## config.mk

```make
export PLATFORM = ihp-sg13g2
export DESIGN_NAME = hc595_shifter
export DESIGN_NICKNAME = d
export VERILOG_FILES = /design/src/rtl/hc595_shifter_pkg.sv /design/src/rtl/hc595_shifter.sv
export SDC_FILE = /design/constraint.sdc
export NUM_CORES = 1
export LEC_CHECK = 0
export BUFFER_PORTS_ARGS = -buffer_cell sg13g2_buf_2
export CORE_ASPECT_RATIO = 0.75
export CORE_MARGIN = 24
export CORE_UTILIZATION = 43
export CTS_CLUSTER_SIZE = 6
export DETAILED_ROUTE_END_ITERATION = 10
export GPL_ROUTABILITY_DRIVEN = 0
export PLACE_DENSITY = 0.71
export SYNTH_ARGS = -nofsm -noshare
export SYNTH_HDL_FRONTEND = slang
export SYNTH_SLANG_ARGS = --single-unit
export TNS_END_PERCENT = 1
```

## constraint.sdc

```tcl
create_clock -name clk -period 1.7 [get_ports clk]
set_clock_uncertainty 0.2 [all_clocks]
set_input_delay 0.085 -clock clk [delete_from_list [all_inputs] [get_ports clk]]
set_output_delay 0.085 -clock clk [all_outputs]
set_load 0.005 [all_outputs]
```

## src/rtl/hc595_shifter_pkg.sv

```systemverilog
// rtl/hc595_shifter_pkg.sv - shared defaults and helpers for the 74HC595 serial output stage
// HC595_DATA_W / HC595_SCLK_DIV may be predefined to keep the scan logic and this stage in agreement.
`ifndef HC595_DATA_W
`define HC595_DATA_W 16
`endif

`ifndef HC595_SCLK_DIV
`define HC595_SCLK_DIV 2
`endif

package hc595_shifter_pkg;

  localparam int DEF_DATA_W   = `HC595_DATA_W;
  localparam int DEF_SCLK_DIV = `HC595_SCLK_DIV;

  // Counter width for a range of n values, never narrower than one bit.
  function automatic int width_min1(input int n);
    return (n > 1) ? $clog2(n) : 1;
  endfunction

endpackage

```

## src/rtl/hc595_shifter.sv

```systemverilog
// rtl/hc595_shifter.sv - bit-serial 74HC595 chain driver with phase-locked sh_cp and st_cp latch pulse
// Define HC595_LSB_FIRST_EN to shift bit 0 first (sreg shifts right); default is MSB first.
module hc595_shifter
  import hc595_shifter_pkg::*;
#(
  parameter int DATA_W   = DEF_DATA_W,
  parameter int SCLK_DIV = DEF_SCLK_DIV
) (
  input  logic              clk,
  input  logic              reset,
  input  logic              en,
  input  logic [DATA_W-1:0] data,
  input  logic              valid,
  output logic              ready,
  output logic              sh_cp,
  output logic              st_cp,
  output logic              ds
);

  localparam int IDX_W = width_min1(DATA_W);
  localparam int CNT_W = width_min1(SCLK_DIV);

  typedef enum logic [1:0] {
    S_IDLE  = 2'd0,
    S_LO    = 2'd1,
    S_HI    = 2'd2,
    S_LATCH = 2'd3
  } state_t;

  state_t              state_q, state_d;
  logic [CNT_W-1:0]    cnt_q, cnt_d;
  logic [IDX_W-1:0]    idx_q, idx_d;
  logic [DATA_W-1:0]   sreg_q, sreg_d;
  logic                sh_cp_q, sh_cp_d;
  logic                st_cp_q, st_cp_d;
  logic                ds_q, ds_d;
  logic                tick_last;
  logic                accept;

  assign ready     = (state_q == S_IDLE) && en;
  assign accept    = valid && ready;
  assign tick_last = (cnt_q == CNT_W'(SCLK_DIV - 1));

  always_ff @(posedge clk) begin
    if (reset) begin
      state_q <= S_IDLE;
      cnt_q   <= '0;
      idx_q   <= '0;
      sreg_q  <= '0;
      sh_cp_q <= 1'b0;
      st_cp_q <= 1'b0;
      ds_q    <= 1'b0;
    end else begin
      state_q <= state_d;
      cnt_q   <= cnt_d;
      idx_q   <= idx_d;
      sreg_q  <= sreg_d;
      sh_cp_q <= sh_cp_d;
      st_cp_q <= st_cp_d;
      ds_q    <= ds_d;
    end
  end

  always_comb begin
    state_d = state_q;
    cnt_d   = cnt_q;
    idx_d   = idx_q;
    sreg_d  = sreg_q;
    unique case (state_q)
      S_IDLE: begin
        if (accept) begin
          state_d = S_LO;
          cnt_d   = '0;
          idx_d   = IDX_W'(DATA_W - 1);
          sreg_d  = data;
        end
      end
      S_LO: begin
        if (tick_last) begin
          cnt_d   = '0;
          state_d = S_HI;
        end else begin
          cnt_d = cnt_q + CNT_W'(1);
        end
      end
      S_HI: begin
        if (tick_last) begin
          cnt_d = '0;
          if (idx_q == '0) begin
            state_d = S_LATCH;
          end else begin
            state_d = S_LO;
            idx_d   = idx_q - IDX_W'(1);
`ifdef HC595_LSB_FIRST_EN
            sreg_d  = sreg_q >> 1;
`else
            sreg_d  = sreg_q << 1;
`endif
          end
        end else begin
          cnt_d = cnt_q + CNT_W'(1);
        end
      end
      S_LATCH: begin
        if (tick_last) begin
          cnt_d   = '0;
          state_d = S_IDLE;
        end else begin
          cnt_d = cnt_q + CNT_W'(1);
        end
      end
      default: state_d = S_IDLE;
    endcase
  end

  // Pins are registered from the next state so they change on the same edge as the FSM.
  always_comb begin
    sh_cp_d = (state_d == S_HI);
    st_cp_d = (state_d == S_LATCH);
    ds_d    = 1'b0;
    if (state_d == S_LO || state_d == S_HI) begin
`ifdef HC595_LSB_FIRST_EN
      ds_d = sreg_d[0];
`else
      ds_d = sreg_d[DATA_W-1];
`endif
    end
  end

  assign sh_cp = sh_cp_q;
  assign st_cp = st_cp_q;
  assign ds    = ds_q;

endmodule

```

==> metrics, run 1 <==
Starting DRT DRC Count 100; final setup fails 0; fmax around 680 MHz; Slowest-stage cell, CP or4_1; worst r2r dst sreg_q[10]$_SDFFE_PP0P_; routed length per instance 21.7 um; Cell Pwr Density 408 nW/um2; ranking of synthesized cells by area dfrbpq_1 (53%), a21oi_1 (9.4%), nand3_1 (6.4%), a22oi_1 (6.3%), buf_4 (3.0%); RSZ-0062 raised after global routing false; flop2flop setup slack 0.22 ns; final slew viol count 0; Tot Pwr 1240 uW; Gate power share 10.2%; Initial Util 46.1%; first-pass GRT wire length approximately 7.5 mm; Max Cap Violations 0; CP endpoint kind flip-flop; Worst EP arrival 1.34 ns; CP most frequent cell nand3_1; Avg Vias per Cell 5.75; top layer in use Metal4; kind of critical path reg -> reg; Layout Area Growth over Synthesis 26.4%; hold_buf cts 17; Max stage delay on crit path 0.32 ns; WP data required 1.57 ns; worst vdd ir 5.03 mV; Slew @ Worst Pin approximately 0.3 ns; CTS max path bufs 2; CTS resizes 0; Tmin final 1.48 ns; via count of the first global-routing pass ~1200; Rows 16; CTS tree built; CP endpoint sreg_q[10]$_SDFFE_PP0P_; Cells after Synth 136; clk sinks 26; cell with the most instances after synthesis dfrbpq_1; ANT cells 0; Worst Reg-to-Reg Cells 5; DIE WIDTH 134 um; Fill cells 297; largest fanout on the critical path 8; Worst-path clk slew 0.05 ns; CTS Root Cell buf_4; HP Class in -> reg; Yosys top cell by area dfrbpq_1; Worst setup startpoint idx_q[0]$_SDFFE_PP0P_; sequential area share after synthesis ~53%; yosys warns 1; Final #Nets about 230; Flop pwr share 70.8%; final WL 4.49 mm; # DRC 0; GRT overflow 0; gr usage total 4.42%; port buffer count 23; Routed Antenna Nets 0; CTS H-tree depth 2; synthesized flop and latch total 26; Num CTS Buffers 5; Static Leak 0.150 uW; count of cell types in the netlist 28; post-synth top area share 52.9%; Die Height 113 um; post-CTS setup buffer count 0; relative slew slack about 88%; Worst-Skew Late Latency between 0.15 and 0.2 ns; Tapcell Cnt 0; die area 15200 um2; initial antenna violation count 0; Reg-to-Reg Start idx_q[0]$_SDFFE_PP0P_; Metal4 WL 125 um; Switch Pwr ~200 uW; DP HPWL 3.40 mm; max-fanout violation count 0; Clk pwr share 19.0%; crit path cell chain or4_1 > nand3_1 > buf_1 > nand3_1 > a21oi_1; CP startpoint kind flip-flop; status finished, final reports clean; Top FF cell, synth dfrbpq_1; Avg Cell Area, Syn approximately 18 um2; largest net degree at the start of global routing 9; vias 1190; Switching Fraction 16.1%; Final Cycle Share 86.8%; Fin Setup TNS 0 ns; P_int 1040 uW; Pre-antenna DRT Iters 4; Core Box Area 5230 um2; Metal3 wire length approximately 1.9 mm; # IOs 24; share of layout cells above drive strength 1 14.5%; DRT Metal2 WL between 2 and 2.5 mm; Fin. Hold Viols 0; synth cell count leaders dfrbpq_1 (26), a21oi_1 (25), nand3_1 (17); Syn Std Cell Area 2410 um2
==> worst max-delay path: cells and delay by family, from the launching register on <==
| family | cells | cell delay, ns |
|---|---|---|
| AO/OA/AOI/OAI | 1 | 0.08 |
| buffers and inverters | 1 | 0.21 |
| flip-flops | 1 | 0.21 |
| AND/OR/NAND/NOR | 3 | 0.65 |
==> layer usage <==
metal   up-vias  global-route usage (%)
Metal1      632                       -
Metal2      527                    11.5
Metal3       31                    6.71
Metal4        0                       0
Metal5        -                       0
==> area by class of cell <==
type	count	area [um2]	share of cell area, %
Inverter	4	21.8	0.716
Tie cell	26	189	6.20
Clock inverter	2	10.9	0.358
Sequential cell	26	1270	41.9
Multi-Input combinational cell	92	902	29.6
Timing Repair Buffer	52	573	18.8
Clock buffer	5	72.6	2.39
==> how the worst min path moves through the flow <==
stage / from / to / slack, ns / cells after the start
floorplan: data[0] / sreg_q[0]$_SDFFE_PP0P_ / -0.005 / 2
global route: valid / idx_q[0]$_SDFFE_PP0P_ / 0.08 / 4
global placement: reset / sreg_q[13]$_SDFFE_PP0P_ / 0.06 / 2
finish: valid / idx_q[0]$_SDFFE_PP0P_ / 0.08 / 4
CTS: valid / idx_q[0]$_SDFFE_PP0P_ / 0.07 / 4
detailed placement: reset / sreg_q[10]$_SDFFE_PP0P_ / 0.06 / 2
==> per-stage QoR <==
stage	cell area, um2	worst slack (ns)	hold slack [ns]	cells	utilization (%)
after floorplan	2590	0.512	-0.00505	161	-
after global placement	2680	0.330	0.0577	183	51.3
after detailed placement	2680	0.250	0.0598	183	51.3
after CTS	3040	0.231	0.0716	207	58.2
after global routing	3040	0.0825	0.0849	207	58.2
final	3040	0.225	0.0793	207	58.2
==> power by group through the flow <==
stage	Clock, uW	Combinational (uW)	Sequential (uW)
floorplan	0	74.8	886
global placement	0	96.7	889
detailed placement	0	100	890
CTS	248	124	878
global route	268	143	881
finish	236	127	879
==> layout by cell type, fill, tap and decap left out, drive strengths merged, types with 2 or more instances in the layout <==
cell          n
buf          40
and2          4
nor2b         3
or2           2
a21oi        25
nor2          5
xnor2         2
tiehi        26
a22oi        14
a221oi        3
dfrbpq       26
inv           6
o21ai         3
nor3          2
nand2         4
nand3        17
dlygate4sd3  17
nand4         2
==> kinds of logic after synthesis <==
| logic type | count (synthesis) | synth area share, % |
|---|---|---|
| compound gates | 46 | 19.2 |
| simple gates | 44 | 17.0 |
| flops | 26 | 52.9 |
| buf+inv | 17 | 9.35 |
| xor+xnor | 2 | 1.21 |
| other cells | 1 | 0.301 |
==> sequential cells by signal, summed over array words and instances (netlist names) <==
name and flops:
cnt_q 1, ds 1, idx_q 4, sh_cp 1
sreg_q 16, st_cp 1, state_q 2
Note: power is estimated with default switching activity, not from simulation.
==> run 2, diff against run 1 <==
--- a/config.mk
+++ b/config.mk
@@ -5,7 +5,7 @@
 export SDC_FILE = /design/constraint.sdc
 export NUM_CORES = 1
 export LEC_CHECK = 0
-export BUFFER_PORTS_ARGS = -buffer_cell sg13g2_buf_2
+export BUFFER_PORTS_ARGS = -buffer_cell sg13g2_buf_4
 export CORE_ASPECT_RATIO = 0.75
 export CORE_MARGIN = 24
 export CORE_UTILIZATION = 43
==> run 2 against run 1 <==
Effect of this change:
- combinational power rose by 8%
- setup slack improved by 0.076 ns
- sequential share of layout area down 1.9 points
- flip-flop and latch count unchanged
- largest cell class unchanged
==> metrics, run 2 (same netlist as run 1, synthesis figures left out) <==
largest fanout on the critical path 8 (unchanged); first-pass GRT wire length 7.36 mm (-1.7%); Final Cycle Share 82.3% (-4.5 points); Core Box Area 5230 um2 (unchanged); Num CTS Buffers 5 (unchanged); post-CTS setup buffer count 0 (unchanged); DP HPWL 3.40 mm (about the same); Switch Pwr 209 uW (+4.4%); worst vdd ir 4.81 mV (-4.4%); Fin. Hold Viols 0 (unchanged); final slew viol count 0 (unchanged); Fill cells 271 (-8.8%); Cell Pwr Density 395 nW/um2 (-3.1%); Layout Area Growth over Synthesis 32.5%; die area 15200 um2 (unchanged); RSZ-0062 raised after global routing false; Tot Pwr 1260 uW (+1.6%); Die Height 113 um (unchanged); Clk pwr share 19.3% (+0.3 points); Switching Fraction 16.6% (+0.44 points); biggest regs sreg_q (16), idx_q (4), state_q (2); max reg flops 16 (unchanged); largest net degree at the start of global routing 9 (unchanged); Gate power share 10.9% (+0.7 points); Flop pwr share 69.8% (-1.0 points); max-fanout violation count 0 (unchanged); Rows 16 (unchanged); WP data required 1.57 ns (about the same); clk sinks 26 (unchanged); # DRC 0 (unchanged); kind of critical path reg -> reg; share of layout cells above drive strength 1 14.3% (-0.21 points); vias 1196 (+0.50%); Avg Vias per Cell 5.70 (-0.93%); Fin Setup TNS 0 ns (unchanged); Pre-antenna DRT Iters 4 (unchanged); CTS Root Cell buf_4; DIE WIDTH 134 um (unchanged); Slew @ Worst Pin 0.213 ns (-0.0882 ns); port buffer count 23 (unchanged); via count of the first global-routing pass 1284 (+4.0%); most frequent cells in the layout buf_4 (28), dfrbpq_1 (26), tiehi (26); Worst EP arrival 1.27 ns (-0.07 ns); Initial Util 46.1% (unchanged); Multi-input gate area 902 um2 (unchanged); relative slew slack 91.5% (+3.5 points); CTS tree built; CP endpoint kind flip-flop; ANT cells 0 (unchanged); gr usage total 4.26% (-0.16 points); CTS max path bufs 2 (unchanged); CTS resizes 0 (unchanged); CP startpoint kind flip-flop; Worst-path clk slew 0.05 ns (about the same); routed length per instance 20.9 um (-3.8%); final WL 4.39 mm (-2.4%); Register Area 1270 um2 (unchanged); # IOs 24 (unchanged); fmax 715 MHz (+5.4%); Tapcell Cnt 0 (unchanged); Static Leak 0.148 uW (-1.0%); HP Class in -> reg; Largest Register sreg_q; Routed Antenna Nets 0 (unchanged); P_int 1050 uW (+1.1%); Max Cap Violations 0 (unchanged); Starting DRT DRC Count 56 (-44%); final setup fails 0 (unchanged); initial antenna violation count 0 (unchanged); Worst-Skew Late Latency 0.19 ns (about the same); Final #Nets 230 (+1.3%); most common cell after layout, fill and taps aside buf_4; status finished, final reports clean; Tmin final 1.40 ns (-0.0758 ns); CTS H-tree depth 2 (unchanged); GRT overflow 0 (unchanged)
## run 2: what timing repair did
action / CTS / global route
hold buffers: 17 / 0
setup endpoints to repair: 0 / 0
hold endpoints to repair: 21 / 0
## run 2: cell type report
| type | instances | share of cell area, % |
|---|---|---|
| repair buffers | 55 | 22.6 |
| tie cells | 26 | 5.92 |
| clock buffers | 5 | 2.28 |
| multi-input cells | 92 | 28.3 |
| inverters | 4 | 0.683 |
| clock inverters | 2 | 0.341 |
| flip-flops and latches | 26 | 39.9 |
## run 2: power groups by stage
| stage | Sequential (uW) | Clock, uW | Combinational, uW |
|---|---|---|---|
| final | 880 | 244 | 137 |
| after global routing | 881 | 274 | 153 |
| after CTS | 880 | 251 | 136 |
| after detailed placement | 892 | 0 | 111 |
| after global placement | 890 | 0 | 108 |
| after floorplan | 886 | 0 | 74.8 |
## run 2: path summary, 6_finish.rpt
path / start / to / slack, ns / cells after the start
max: idx_q[0]$_SDFFE_PP0P_ / sreg_q[9]$_SDFFE_PP0P_ / 0.30 / 5
min: valid / sreg_q[15]$_SDFF_PP0_ / 0.1 / 5
max reg2reg: idx_q[0]$_SDFFE_PP0P_ / sreg_q[9]$_SDFFE_PP0P_ / 0.30 / 5
min reg2reg: sreg_q[13]$_SDFFE_PP0P_ / sreg_q[13]$_SDFFE_PP0P_ / 0.11 / 2
## run 2: per-layer routing
metal / vias to the layer above / track usage [%] / routed length [um]
Metal3: 21 / 7.18 / 2030
Metal1: 634 / - / -
Metal4: 0 / 0 / 79
Metal5: - / 0 / 0
Metal2: 541 / 10.2 / 2280
## run 2: worst max-delay path, stage by stage (launching register included)
cell	delay (ns)
dfrbpq_1	0.23
or4_1	0.32
nand3_1	0.16
buf_1	0.17
nand3_1	0.11
a21oi_1	0.09
## run 2: metrics by stage
stage	std cells	instance area (um2)	hold slack, ns	setup slack, ns	util [%]
after floorplan	161	2590	-0.00505	0.512	-
after global placement	186	2830	0.0282	0.361	54.1
after detailed placement	186	2830	0.0306	0.329	54.1
after CTS	210	3190	0.0927	0.307	61.0
after global routing	210	3190	0.121	0.187	61.0
final	210	3190	0.0967	0.301	61.0
